===== config.mk =====
export PLATFORM = ihp-sg13g2
export DESIGN_NAME = branch_offset_encoder
export DESIGN_NICKNAME = d
export VERILOG_FILES = /design/src/rtl/branch_offset_encoder_pkg.sv /design/src/rtl/branch_offset_encoder_pipe_stage_reg.sv /design/src/rtl/branch_offset_encoder.sv
export SDC_FILE = /design/constraint.sdc
export NUM_CORES = 1
export LEC_CHECK = 0
export ABC_AREA = 1
export ABC_CLOCK_PERIOD_IN_PS = 6900
export BUFFER_PORTS_ARGS = -buffer_cell sg13g2_buf_2
export CAP_MARGIN = 40
export CORE_AREA = 30 30 183 141
export CTS_CLUSTER_SIZE = 8
export DETAILED_ROUTE_END_ITERATION = 10
export DIE_AREA = 0 0 213 171
export PLACE_DENSITY = 0.62
export SLEW_MARGIN = 15
export SYNTH_ARGS = -nofsm -noshare
export SYNTH_HDL_FRONTEND = slang
export SYNTH_SLANG_ARGS = --single-unit
export TNS_END_PERCENT = 30

===== constraint.sdc =====
create_clock -name Clk -period 6.9 [get_ports Clk]
set_input_delay 1.38 -clock Clk [delete_from_list [all_inputs] [get_ports Clk]]
set_output_delay 1.38 -clock Clk [all_outputs]
set_load 0.02 [all_outputs]

===== src/rtl/branch_offset_encoder_pkg.sv =====
// Shared constants for the branch offset encoder: default widths, PC increment,
// offset bounds and result-flag bit positions.
package branch_offset_encoder_pkg;

    localparam int unsigned PC_W_DEF  = 32;
    localparam int unsigned OFS_W_DEF = 11;
    localparam int unsigned PC_INC    = 4;

    localparam int OFS_MAX = (1 << (OFS_W_DEF - 1)) - 1;
    localparam int OFS_MIN = -(1 << (OFS_W_DEF - 1));

    // Result flags travel next to the offset through stage 2
    localparam int unsigned FLAG_W     = 2;
    localparam int unsigned FLAG_ALIGN = 0;
    localparam int unsigned FLAG_RANGE = 1;

endpackage


===== src/rtl/branch_offset_encoder_pipe_stage_reg.sv =====
// Generic valid/ready register slice: holds one item, accepts a new one whenever
// it is empty or its current item leaves in the same cycle.
module pipe_stage_reg #(
    parameter int unsigned W = 8
) (
    input  logic         clk,
    input  logic         rst_n,
    input  logic         in_valid,
    output logic         in_ready,
    input  logic [W-1:0] in_data,
    output logic         out_valid,
    input  logic         out_ready,
    output logic [W-1:0] out_data
);

    logic         valid_q;
    logic [W-1:0] data_q;
    logic         load;

    assign in_ready  = !valid_q || out_ready;
    assign load      = in_valid && in_ready;
    assign out_valid = valid_q;
    assign out_data  = data_q;

    always_ff @(posedge clk or negedge rst_n) begin
        if (!rst_n) begin
            valid_q <= 1'b0;
            data_q  <= '0;
        end else if (load) begin
            valid_q <= 1'b1;
            data_q  <= in_data;
        end else if (out_ready) begin
            valid_q <= 1'b0;
        end
    end

endmodule


===== src/rtl/branch_offset_encoder.sv =====
// Encodes an absolute branch target into a signed word-offset field relative to PC+4.
// Optional saturating error counter on out_err_cnt when ERR_CNT_EN is defined.
module branch_offset_encoder
    import branch_offset_encoder_pkg::*;
#(
    parameter int unsigned PC_W  = PC_W_DEF,
    parameter int unsigned OFS_W = OFS_W_DEF
) (
    input  logic             Clk,
    input  logic             Rst_n,
    input  logic             in_valid,
    output logic             in_ready,
    input  logic [PC_W-1:0]  in_pc,
    input  logic [PC_W-1:0]  in_target,
    output logic             out_valid,
    input  logic             out_ready,
    output logic [OFS_W-1:0] out_ofs,
    output logic             out_align_err,
    output logic             out_range_err
`ifdef ERR_CNT_EN
    ,
    output logic [7:0]       out_err_cnt
`endif
);

    localparam int unsigned S1_W = PC_W + 2;
    localparam int unsigned S2_W = OFS_W + FLAG_W;

    localparam logic signed [PC_W:0] WOFS_MAX = (PC_W + 1)'((1 << (OFS_W - 1)) - 1);
    localparam logic signed [PC_W:0] WOFS_MIN = -WOFS_MAX - 1;

    logic [PC_W:0]        s1_in_diff;
    logic                 s1_in_align;
    logic                 s1_valid;
    logic [S1_W-1:0]      s1_data;
    logic                 s2_ready;
    logic signed [PC_W:0] s1_diff;
    logic                 s1_align;
    logic signed [PC_W:0] wofs;
    logic [FLAG_W-1:0]    s2_in_flags;
    logic [OFS_W-1:0]     s2_in_ofs;
    logic [S2_W-1:0]      s2_data;

    // One extra bit keeps targets behind a PC near the top of memory negative
    assign s1_in_diff  = {1'b0, in_target} - ({1'b0, in_pc} + (PC_W + 1)'(PC_INC));
    assign s1_in_align = (in_pc[1:0] != 2'b00) || (in_target[1:0] != 2'b00);

    pipe_stage_reg #(
        .W(S1_W)
    ) u_s1 (
        .clk      (Clk),
        .rst_n    (Rst_n),
        .in_valid (in_valid),
        .in_ready (in_ready),
        .in_data  ({s1_in_diff, s1_in_align}),
        .out_valid(s1_valid),
        .out_ready(s2_ready),
        .out_data (s1_data)
    );

    assign s1_diff  = $signed(s1_data[S1_W-1:1]);
    assign s1_align = s1_data[0];
    assign wofs     = s1_diff >>> 2;

    always_comb begin
        s2_in_flags             = '0;
        s2_in_flags[FLAG_ALIGN] = s1_align;
        s2_in_flags[FLAG_RANGE] = (wofs > WOFS_MAX) || (wofs < WOFS_MIN);
        s2_in_ofs               = '0;
        if (s2_in_flags == '0) begin
            s2_in_ofs = wofs[OFS_W-1:0];
        end
    end

    pipe_stage_reg #(
        .W(S2_W)
    ) u_s2 (
        .clk      (Clk),
        .rst_n    (Rst_n),
        .in_valid (s1_valid),
        .in_ready (s2_ready),
        .in_data  ({s2_in_ofs, s2_in_flags}),
        .out_valid(out_valid),
        .out_ready(out_ready),
        .out_data (s2_data)
    );

    assign out_ofs       = s2_data[S2_W-1:FLAG_W];
    assign out_align_err = s2_data[FLAG_ALIGN];
    assign out_range_err = s2_data[FLAG_RANGE];

`ifdef ERR_CNT_EN
    logic [7:0] err_cnt_q;

    always_ff @(posedge Clk or negedge Rst_n) begin
        if (!Rst_n) begin
            err_cnt_q <= 8'd0;
        end else if (out_valid && out_ready && (out_align_err || out_range_err)
                     && (err_cnt_q != 8'hFF)) begin
            err_cnt_q <= err_cnt_q + 8'd1;
        end
    end

    assign out_err_cnt = err_cnt_q;
`endif

endmodule


After elaboration in Yosys (flattened, before gate mapping)

Cells that the tools add are included.

Flip-flop bits (word level): 49
Bits of input ports: 68
Output and inout bits: 15
Word-level logic and storage cells: 26

$add $sub $neg: 2
Order comparisons: 2
Mux-type cells: 5
Reduce and logical (&&, ||, !) cells: 13

Operator list:

| cell                    | count |
|---|---|
| $add A32 B3 Y33 const B | 1 |
| $sub A32 B33 Y33        | 1 |
| $gt A31 B11 Y1 const B  | 1 |
| $lt A31 B11 Y1 const B  | 1 |
| $mux W11                | 1 |
| $reduce_bool A2 Y1      | 4 |
| $logic_or A1 B1 Y1      | 4 |
| $mux W1                 | 4 |
| $logic_and A1 B1 Y1     | 2 |
| $logic_not A1 Y1        | 2 |
| $logic_not A2 Y1        | 1 |

Logic depth before layout (Yosys ltp)

Gate-level depths: netlist of the first run.

Depth in word-level cells: 5
Gate-level depth with buffers: 32
Depth with buffers taken out: 32

Hierarchy

A second synthesis of the first run with hierarchy kept.

Cells, all modules: 543
Area total of the unflattened synthesis: 7263.0 µm²

By module, submodules not included:

| module                | instances | cells each | area each (µm²) | seq. area each (µm²) |
|---|---|---|---|---|
| branch_offset_encoder | 1         | 331        | 3204.2          | 0.0 |
| pipe_stage_reg (u_s1) | 1         | 152        | 2913.9          | 1714.6 |
| pipe_stage_reg (u_s2) | 1         | 60         | 1144.9          | 685.8 |

Worst setup path before layout of the first run

No wires, ideal clock.

Path kind: input port to flip-flop
Start point: input port in_pc[1]
End point: register u_s1.data_q[32] (netlist: u_s1.out_data[32])
Setup time: 125 ps
Arrival: 3019 ps
Required time: 6775 ps
Path slack: 3756 ps
Stages on the path: 30
Path through: inv_2 -> nand2_2 -> nand2_1 -> nand2_2 -> nor2_2 -> nand2_2 -> nand2_2 -> nand3_1 -> nand2_2 -> nand4_1 -> nand2_2 -> nand2_2 -> nand2_2 -> nand2_2 -> nand2_2 -> nand2_2 -> nand2_2 -> nand2_2 -> nand2_2 -> nand2_2 -> nand2_2 -> nand2_2 -> nand2_2 -> nand2_2 -> nand2_2 -> nand3_1 -> nand2b_1 -> a21oi_2 -> nand2b_2 -> a21oi_2

Cells in the longest elaborated chain, start to end: 2

RTL lines:

| item                 | line                                       | text |
|---|---|---|
| from (decl)          | branch_offset_encoder.sv:13                | `input logic [PC_W-1:0] in_pc,` |
| $add A32 B3 Y33      | branch_offset_encoder.sv:45                | `assign s1_in_diff = {1'b0, in_target} - ({1'b0, in_pc} + (PC_W + 1)'(PC_INC));` |
| $sub A32 B33 Y33     | branch_offset_encoder.sv:45                |  |
| to (signal assigned) | branch_offset_encoder_pipe_stage_reg.sv:31 | `data_q <= in_data;` |
| to (decl)            | branch_offset_encoder_pipe_stage_reg.sv:17 | `logic [W-1:0] data_q;` |

Every way passes these cells.
A chain may end at the register's enable or synchronous reset.

Worst setup path in the final report of the first run

Start point: input port in_pc[3]
End point: register u_s1.data_q[32] (netlist: u_s1.out_data[32])

The elaborated chain is that of the path after synthesis.

==> results of run 1 <==
sequential cells by signal, indices dropped and copies added (netlist names):
name	cells
u_s2.out_data	13
u_s2.out_valid	1
u_s1.out_data	32
u_s1.out_valid	1
cells by family (layout without fill, tap and decap cells):
group / count (synthesis) / after routing
AO/OA/AOI/OAI: 82 / 82
flip-flops: 47 / 47
buffers and inverters: 72 / 172
XOR/XNOR: 62 / 62
AND/OR/NAND/NOR: 237 / 237
worst min path at each step:
stage / start / end / slack, ps / cells past startpoint
2_1_floorplan: u_s1.out_data[6] / u_s1.out_data[6] / 270 / 2
3_3_place_gp: u_s2.out_data[1] / u_s2.out_data[1] / 280 / 2
3_5_place_dp: u_s2.out_data[2] / u_s2.out_data[2] / 280 / 2
4_1_cts: u_s2.out_data[2] / u_s2.out_data[2] / 290 / 2
5_1_grt: u_s2.out_data[2] / u_s2.out_data[2] / 300 / 2
6_report: u_s2.out_data[2] / u_s2.out_data[2] / 290 / 2
metrics by stage:
stage          cell area, sq um  cells  power, mW
2_1_floorplan              6450    500      0.578
3_3_place_gp               7230    590      0.624
3_5_place_dp               7230    590      0.629
4_1_cts                    7450    600      0.792
5_1_grt                    7450    600      0.826
6_report                   7450    600      0.785
power by group:
part | total, mW | switching, mW | internal, mW
logic | 0.182 | 0.101 | 0.0804
clock network | 0.161 | 0.0645 | 0.0962
registers | 0.442 | 0.0169 | 0.426
synthesized netlist by cell type:
library cell  instances
nor2_1               67
inv_1                61
nand2_1              50
dfrbpq_1             47
xnor2_1              45
a21oi_1              41
o21ai_1              32
nor2b_1              28
nand2_2              24
nand3_1              22
nand2b_1             21
xor2_1               17
buf_1                 8
nand4_1               7
nor4_1                5
a21o_1                3
a221oi_1              3
nor2b_2               3
nor3_1                3
a21oi_2               2
and2_1                2
and3_1                2
a22oi_1               1
buf_4                 1
buf_8                 1
inv_2                 1
nand2b_2              1
nand3b_1              1
nor2_2                1
critical path, delay by kind of cell:
family	cells	cell delay [ps]
AOI/OAI and AO/OA	2	110
buffers and inverters	1	80
xor gates and xnor gates	1	130
and+or+nand+nor	25	1600
layout make-up:
type | count | share of cell area (%)
Clock buffer | 9 | 2.85
Inverter | 62 | 4.55
Clock inverter | 1 | 0.0731
Multi-Input combinational cell | 381 | 49.9
Timing Repair Buffer | 100 | 11.7
Sequential cell | 47 | 30.9
cells in the final DEF (no fill, tap or decap), drive strengths merged, types with 5 or more instances in the layout:
| cell type | n |
|---|---|
| a21oi | 43 |
| buf | 109 |
| dfrbpq | 47 |
| inv | 63 |
| nand2 | 74 |
| nand2b | 22 |
| nand3 | 22 |
| nand4 | 7 |
| nor2 | 68 |
| nor2b | 31 |
| nor4 | 5 |
| o21ai | 32 |
| xnor2 | 45 |
| xor2 | 17 |
routing by layer:
metal | track usage (%) | vias up | part of all wire, %
Metal4 | 0 | 0 | 0.33
Metal2 | 10.4 | 1381 | 54
Metal5 | 0 | - | 0
Metal1 | - | 1822 | -
Metal3 | 7.53 | 14 | 46
==> metrics, run 1 <==
setup bufs post-CTS 0; crit share post-route between 40% and 50%; mux share of post-synthesis cell area 0%; post-synthesis simple-gate area fraction 31.5%; die height 171 um; Ports 83; crit path time final 3240 ps; YS warnings 1; Worst path max stage delay ~130 ps; Root Buffer buf_8; number of port buffers between 80 and 90; CP Class primary input to register; post-synth top area share between 30% and 40%; Avg Inst Size Synth 12.9 sq um; Hold WS 289 ps; clk buf depth 2; CP Capture Type register; fin util 44.5%; Post-Syn Area 6450 sq um; Worst EP required 6950 ps; first-pass GRT wire length 18,900 um; gr ovfl total 0; CTS tree done; vias in the first global route ~3,400; slew at the pin closest to its max-slew limit 261 ps; syn nets 568; Routed Antenna Nets 0; compound-gate portion of the synthesized area 12.1%; Initial DRC Count 76; largest net degree at the start of global routing 9; worst r2r path cells 9; Synth area leaders dfrbpq_1 (36%), xnor2_1 (10%), nor2_1 (7.5%); CP arrival approximately 3300 ps; Fin. Hold Viols 0; vias per inst between 5 and 6; Yosys reg bits 47; Worst Setup EP u_s1.out_data[32]; post_cts resized 0; antenna cells 0; Min-Delay Path Class register to register; die area 36,400 sq um; dominant cell type by area after synthesis dfrbpq_1; synthesized instance count 500; Post-DP HPWL 10,400 um; Setup WS pre-CTS 3450 ps; Leak 607 nW; largest family of logic cells by synthesized area simple AND/OR/NAND/NOR gates; max-fanout violation count 0; area of the multi-input gates roughly 3700 sq um; RePlAce Congestion approximately 0.51; Max Fclk approximately 300 MHz; Max Cap Violations 0; CP startpoint kind primary input; RSZ-0062 raised after global routing false; maximum VDD drop between 0.001 and 0.0015 V; antenna violations before repair 0; Area Growth Syn to Fin 15.4%; register area 2300 sq um; Clock transition at path regs 30 ps; Layout Nets 669; core area roughly 17,000 sq um; cell mode on critical path nand2_2; die width 213 um; WL/cell 20.0 um; final WL 12,000 um; standard-cell rows 29; Cell variety after synth 29; Seq/Total Area, Yosys 35.7%; First-pass DRT Iterations 4; clock sinks 47; TAP cells 0; Final Max Tran Viols 0; Total GRT Usage under 10%; FF-to-FF Start u_s2.out_valid; Initial Util 38.6%; setup TNS 0 ps; fraction of layout cells with a size suffix above 1 ~21%; Metal4 WL 40 um; Worst Setup SP in_pc[3]; DRC Markers 0; CP max FO 4; xor-xnor portion of the synthesized cell area 13.9%; layout filler cell count roughly 1,100; Final Skew 2.36 ps; reg2reg end u_s1.out_data[19]; cts bufs inserted 9; PnR worst setup slack 3660 ps; R2R setup slack 5300 ps; CTS HTree Levels 3; status completed; DR WL Metal3 5480 um; final setup fails 0; CP max-delay cell xnor2_1; Worst-Skew Late Latency 170 ps; via count roughly 3,200; Pwr Density 105 nW/um^2; WL Metal2 between 6000 and 7000 um; CTS hold repair buffers 0; relative slew slack 89.6%
Note: power is estimated with default switching activity, not from simulation.
==> run 2, diff against run 1 <==
--- a/config.mk
+++ b/config.mk
@@ -5,15 +5,15 @@
 export SDC_FILE = /design/constraint.sdc
 export NUM_CORES = 1
 export LEC_CHECK = 0
-export ABC_AREA = 1
-export ABC_CLOCK_PERIOD_IN_PS = 6900
+export ABC_AREA = 0
+export ABC_CLOCK_PERIOD_IN_PS = 2950
 export BUFFER_PORTS_ARGS = -buffer_cell sg13g2_buf_2
 export CAP_MARGIN = 40
-export CORE_AREA = 30 30 183 141
+export CORE_AREA = 30 30 204 155
 export CTS_CLUSTER_SIZE = 8
 export DETAILED_ROUTE_END_ITERATION = 10
-export DIE_AREA = 0 0 213 171
-export PLACE_DENSITY = 0.62
+export DIE_AREA = 0 0 234 185
+export PLACE_DENSITY = 0.63
 export SLEW_MARGIN = 15
 export SYNTH_ARGS = -nofsm -noshare
 export SYNTH_HDL_FRONTEND = slang
==> constraint.sdc (replaced) <==
create_clock -name Clk -period 2.95 [get_ports Clk]
set_input_delay 0.59 -clock Clk [delete_from_list [all_inputs] [get_ports Clk]]
set_output_delay 0.59 -clock Clk [all_outputs]
set_load 0.02 [all_outputs]
==> run 2 against run 1 <==
  * Worst hold slack got worse by 5.7 ps
  * Critical endpoint unchanged
  * Critical path depth decreased by 12
  * Largest cell class unchanged
  * Global-route usage increased by 1.1 points
  * Clock-buffer cell count unchanged
  * Non-clock buffer count increased by 31
  * Final cell count increased by 28%
==> metrics, run 2 <==
synthesized instance count 661 (+32%); Seq pwr share 54.9% (-1.4 points); CP startpoint kind primary input; die height 185 um (+8.2%); CP Class primary input to register; Initial Util 38.3% (-0.26 points); CP Capture Type register; clk buf depth 2 (unchanged); status completed; vias in the first global route 4,774 (+41%); gr ovfl total 0 (unchanged); Worst-Skew Late Latency 170 ps (about the same); area of the multi-input gates 5500 sq um (+48%); post-synth top area share 27.7% (-7.9 points); fin util 43.0% (-1.6 points); antenna violations before repair 0 (unchanged); Avg Inst Size Synth 12.6 sq um (-2.7%); Layout Nets 834 (+25%); Pwr Density 207 nW/um^2 (+97%); crit share post-route 93.7%; Yosys reg bits 47 (unchanged); die area 43,300 sq um (+19%); CTS hold repair buffers 0 (unchanged); max-fanout violation count 0 (unchanged); Int Pwr 1.45 mW (+140%); clock sinks 47 (unchanged); Clock transition at path regs 30 ps (about the same); die width 234 um (+9.9%); YS warnings 1 (unchanged); Clock Power Share 19.5% (-1.0 points); Routed Antenna Nets 0 (unchanged); most frequent cells in the layout buf_2 (85), o21ai_1 (75), nand2_1 (67); largest net degree at the start of global routing 9 (unchanged); cts bufs inserted 9 (unchanged); commonest non-fill, non-tap cell in the layout buf_2; antenna cells 0 (unchanged); ys flop type dfrbpq_1; Worst EP required 2990 ps (-3960 ps); Post-DP HPWL 15,300 um (+47%); combinational cell fraction of total power 25.6% (+2.5 points); family with the most delay on the worst path compound AO/OA/AOI/OAI gates; fraction of layout cells with a size suffix above 1 12.8% (-7.7 points); Min-Delay Path Class register to register; Total GRT Usage 5.48% (+1.1 points); max reg flops 32 (unchanged); Setup WS pre-CTS -48.0 ps (-3500 ps); CP bufs+invs 3 (+2); Max Cap Violations 0 (unchanged); Ports 83 (unchanged); syn nets 729 (+28%); final setup fails 0 (unchanged); Sw Pwr 475 uW (+160%); maximum VDD drop 0.00266 V (+91%); Final Skew 3.07 ps (+0.706 ps); relative slew slack 82.7% (-6.9 points); first-pass GRT wire length 28,700 um (+52%); switch share 24.6% (+1.4 points); Final Max Tran Viols 0 (unchanged); Root Buffer buf_8; PnR worst setup slack 186 ps (-3470 ps); via count 4,770 (+48%); standard-cell rows 33 (+14%); Post-synth top cells o21ai_1 (75), nand2_1 (67), xnor2_1 (56); CP cell instances buf_2, nor2b_2, a22oi_1, a221oi_1, nor4_1, a21o_1, a22oi_1, o21ai_1, buf_2, o21ai_1, and3_1, a221oi_1, buf_2, nand3_1, a221oi_1, o21ai_1, a22oi_1; CTS HTree Levels 3 (unchanged); Worst path max stage delay 220 ps (+90 ps); slew at the pin closest to its max-slew limit 435 ps (+173 ps); Cell variety after synth 30 (+3.4%); most frequent cell after synthesis o21ai_1; First-pass DRT Iterations 4 (unchanged); core area 21,700 sq um (+30%); DRC Markers 0 (unchanged); Max Fclk 362 MHz; CP max FO 7 (+3); layout filler cell count 1,435 (+32%); number of port buffers 82 (unchanged); CP arrival 2810 ps (-480 ps); register area 2300 sq um (unchanged); Synth area leaders dfrbpq_1 (28%), xnor2_1 (9.8%), o21ai_1 (8.2%); final WL 18,200 um (+52%); Area Growth Syn to Fin 12.1%; TAP cells 0 (unchanged); Fin. Hold Viols 0 (unchanged); WL/cell 23.7 um (+19%); Seq/Total Area, Yosys 27.7% (-7.9 points); vias per inst 6.24 (+16%); CTS tree done; Leak 801 nW (+32%); dominant cell type by area after synthesis dfrbpq_1; CP max-delay cell nor4_1; RePlAce Congestion 0.534 (+4.2%); crit path time final 2760 ps; Post-Syn Area 8300 sq um (+29%); Initial DRC Count 246 (+220%)
[run 2: cell types whose count changed after synthesis, sizes merged, moves of 12 or more]
cell    delta
buf       +27
nand2b    +20
nor3      +17
a22oi     +31
nor2      -23
o21ai     +43
inv       -28
and2      +12
[run 2: path summary, 6_finish.rpt]
| kind | from | to | slack [ps] | cells past startpoint |
|---|---|---|---|---|
| setup / recovery | in_pc[13] | u_s1.out_data[32] | 190 | 17 |
| hold / removal | u_s1.out_data[8] | u_s1.out_data[8] | 280 | 2 |
| setup reg to reg | u_s1.out_data[30] | u_s2.out_data[5] | 1350 | 8 |
| hold reg to reg | u_s1.out_data[8] | u_s1.out_data[8] | 280 | 2 |
| max in group asynchronous | Rst_n | u_s1.out_data[7] | 1590 | 4 |
| min in group asynchronous | Rst_n | u_s2.out_data[3] | 640 | 1 |
[run 2: metrics by stage]
step                      total power [mW]  setup TNS, ps  hold slack (ps)  std cells  instance area, sq um
after floorplan                       1.41              0              263        661                  8300
after global placement                1.54              0              277        747                  9020
after detailed placement              1.55          -87.4              278        747                  9020
after CTS                             1.93              0              286        757                  9240
after global routing                  2.03          -24.9              297        765                  9310
final                                 1.93              0              283        765                  9310
[run 2: logic make-up after synthesis]
logic type / count (synthesis) / share of synthesized area [%]
AND/OR/NAND/NOR: 291 / 30.8
AO/OA/AOI/OAI: 171 / 20.7
multiplexers: 10 / 2.19
flip-flops: 47 / 27.7
XOR/XNOR: 71 / 12.4
buffers and inverters: 71 / 6.16
[run 2: area by class of cell]
class	instances	share of cell area, %
Multi-Input combinational cell	543	59.1
Timing Repair Buffer	131	11.9
Clock inverter	1	0.0584
Clock buffer	9	2.28
Inverter	34	1.99
Sequential cell	47	24.7
[run 2: layer usage]
layer	part of all wire [%]	global-route usage [%]	wire [um]
Metal5	0	0	0
Metal4	2.1	0.0716	390
Metal3	47	9.52	8610
Metal2	50	12.6	9160
[run 2: timing repair]
| action | 4_1_cts | 5_1_grt |
|---|---|---|
| setup endpoints to repair | 0 | 5 |
| setup buffers | 0 | 8 |
| resized for setup | 0 | 5 |
[run 2: power groups by stage]
stage                     Combinational, mW  Clock [mW]  Sequential [mW]
final                                 0.494       0.377             1.06
after global routing                  0.554       0.406             1.07
after CTS                             0.487       0.386             1.06
after detailed placement              0.485           0             1.07
after global placement                0.472           0             1.06
after floorplan                       0.356           0             1.05
[run 2: tightest hold or removal path, cell delays in order (launching register included)]
cell	delay, ps
dfrbpq_1	170
nand2_1	40
o21ai_1	40
==> run 3, diff against run 2 <==
--- a/config.mk
+++ b/config.mk
@@ -9,11 +9,14 @@
 export ABC_CLOCK_PERIOD_IN_PS = 2950
 export BUFFER_PORTS_ARGS = -buffer_cell sg13g2_buf_2
 export CAP_MARGIN = 40
+export CELL_PAD_IN_SITES_DETAIL_PLACEMENT = 1
+export CELL_PAD_IN_SITES_GLOBAL_PLACEMENT = 1
 export CORE_AREA = 30 30 204 155
 export CTS_CLUSTER_SIZE = 8
 export DETAILED_ROUTE_END_ITERATION = 10
 export DIE_AREA = 0 0 234 185
-export PLACE_DENSITY = 0.63
+export GPL_TIMING_DRIVEN = 0
+export PLACE_DENSITY = 0.79
 export SLEW_MARGIN = 15
 export SYNTH_ARGS = -nofsm -noshare
 export SYNTH_HDL_FRONTEND = slang
==> run 3 against run 2 <==
  * Clock-buffer cell count is the same
  * Combinational power grew 8.9%
  * Largest power group unchanged
  * Sequential power is essentially flat
  * Flip-flop and latch count is the same
  * Final cell count grew 3.3%
  * Register-to-register slack gained 50 ps
  * Final area grew 3.8%
  * Largest cell class unchanged
  * Worst hold slack gained 3.4 ps
  * First-iteration DRC count shrank 4.1%
  * Power grew 2.6%
==> metrics, run 3 (same netlist as run 2, synthesis figures left out) <==
status completed; Final Skew 1.89 ps (-1.18 ps); RePlAce Congestion 0.539 (+0.92%); fraction of layout cells with a size suffix above 1 14.1% (+1.2 points); Ports 83 (unchanged); Max Cap Violations 0 (unchanged); CTS tree done; Worst EP required 3000 ps (about the same); Area Growth Syn to Fin 16.4%; Post-DP HPWL 17,300 um (+13%); vias in the first global route 5,184 (+8.6%); CP cell instances buf_2, nor2b_2, a22oi_1, a221oi_1, buf_2, o21ai_1, and3_1, a22oi_1, buf_4, o21ai_1, buf_4, buf_1, o21ai_1, and3_1, a221oi_1, buf_2, nand4_1, buf_1, a22oi_1, xor2_1, o21ai_1; relative slew slack 88.7% (+6.1 points); Worst-Skew Late Latency 170 ps (about the same); via count 4,943 (+3.6%); Final Max Tran Viols 0 (unchanged); first-pass GRT wire length 32,600 um (+14%); antenna cells 0 (unchanged); RSZ-0062 raised after global routing true; Max Fclk 341 MHz (-5.8%); Worst path max stage delay 160 ps (-60 ps); TAP cells 0 (unchanged); CP Capture Type register; CP max FO 7 (unchanged); CP startpoint kind primary input; Hold WS 286 ps (+3.36 ps); cts bufs inserted 9 (unchanged); largest net degree at the start of global routing 9 (unchanged); die area 43,300 sq um (unchanged); clk buf depth 2 (unchanged); CP max-delay cell and3_1; PnR worst setup slack 15.9 ps (-170 ps); crit share post-route 99.5% (+5.8 points); area of the multi-input gates 5580 sq um (+1.3%); Root Buffer buf_8; core area 21,700 sq um (unchanged); cell mode on critical path o21ai_1; CP Class primary input to register; register area 2300 sq um (unchanged); Leak 718 nW (-10%); maximum VDD drop 0.00273 V (+2.8%); CTS HTree Levels 3 (unchanged); Min-Delay Path Class register to register; clock sinks 47 (unchanged); most frequent cells in the layout buf_2 (75), o21ai_1 (75), buf_1 (72); Initial Util 38.3% (unchanged); DRC Markers 0 (unchanged); die width 234 um (unchanged); Routed Antenna Nets 0 (unchanged); max-fanout violation count 0 (unchanged); CP arrival 2980 ps (+170 ps); die height 185 um (unchanged); vias per inst 6.26 (+0.35%); WL/cell 27.1 um (+14%); Layout Nets 859 (+3.0%); number of port buffers 68 (-17%); antenna violations before repair 0 (unchanged); max reg flops 32 (unchanged); Total GRT Usage 6.28% (+0.80 points); gr ovfl total 0 (unchanged); Initial DRC Count 236 (-4.1%); First-pass DRT Iterations 4 (unchanged); Clock transition at path regs 30 ps (about the same); Setup WS pre-CTS -407 ps (-360 ps); crit path time final 2930 ps (+170 ps); final WL 21,400 um (+18%); Fin. Hold Viols 0 (unchanged); standard-cell rows 33 (unchanged); layout filler cell count 1,614 (+12%); final setup fails 0 (unchanged); Pwr Density 205 nW/um^2 (-1.2%); slew at the pin closest to its max-slew limit 282 ps (-152 ps)
run 3: changes by cell type in the layout (fill, tap and decap cells not counted), moves of 6 or more:
cell / before / now
nor2b_2: 3 / 9
buf_2: 85 / 75
nor2b_1: 34 / 28
buf_4: 0 / 6
buf_1: 46 / 72
run 3: power breakdown:
part | switching, mW | internal (mW)
Clock | 0.154 | 0.225
Sequential | 0.0547 | 1.01
Combinational | 0.297 | 0.241
Total | 0.505 | 1.47
run 3: cell type report:
class | instances | area share [%]
flip-flops and latches | 47 | 23.8
clock inverters | 1 | 0.0563
inverters | 34 | 1.92
multi-input cells | 543 | 57.7
clock buffers | 9 | 2.20
plain buffers | 37 | 3.68
repair buffers | 119 | 10.6
run 3: final timing paths:
kind	from	end	slack (ps)	depth (start not counted)
hold reg to reg	u_s1.out_data[5]	u_s1.out_data[5]	290	2
setup / recovery	in_pc[13]	u_s1.out_data[30]	20	21
hold / removal	u_s1.out_data[5]	u_s1.out_data[5]	290	2
min in group asynchronous	Rst_n	u_s1.out_data[30]	910	3
max in group asynchronous	Rst_n	u_s2.out_data[12]	1470	5
setup reg to reg	u_s2.out_valid	u_s1.out_data[22]	1400	9
run 3: per-stage QoR:
step           TNS (ps)  total power, mW  utilization (%)  cell area (sq um)  std cells
6_report              0             1.98             44.6               9660        790
5_1_grt            -375             2.07             44.6               9660        790
4_1_cts           -65.9             1.96             43.1               9340        764
3_5_place_dp      -1780             1.57             41.8               9060        748
3_3_place_gp      -1120             1.53             41.2               8920        729
2_1_floorplan         0             1.41                -               8300        661
run 3: critical path: cells and delay by family:
family,cells,cell delay [ps]
AOI/OAI and AO/OA,9,920
buffers and inverters,7,790
and+or+nand+nor,4,540
xor gates and xnor gates,1,150
run 3: what timing repair did:
action                                  4_1_cts  5_1_grt
hold buffers                                  0        0
endpoints found under the setup margin        5        7
resized for setup                             4       21
setup buffers                                 6       26
pin swaps                                     5       21
run 3: metal layers:
metal	global-route usage (%)	routed length, um	vias to the layer above
Metal1	-	-	2573
Metal4	0.113	351	2
Metal2	14.7	11200	2299
Metal5	0	6	-
Metal3	10.7	9820	69
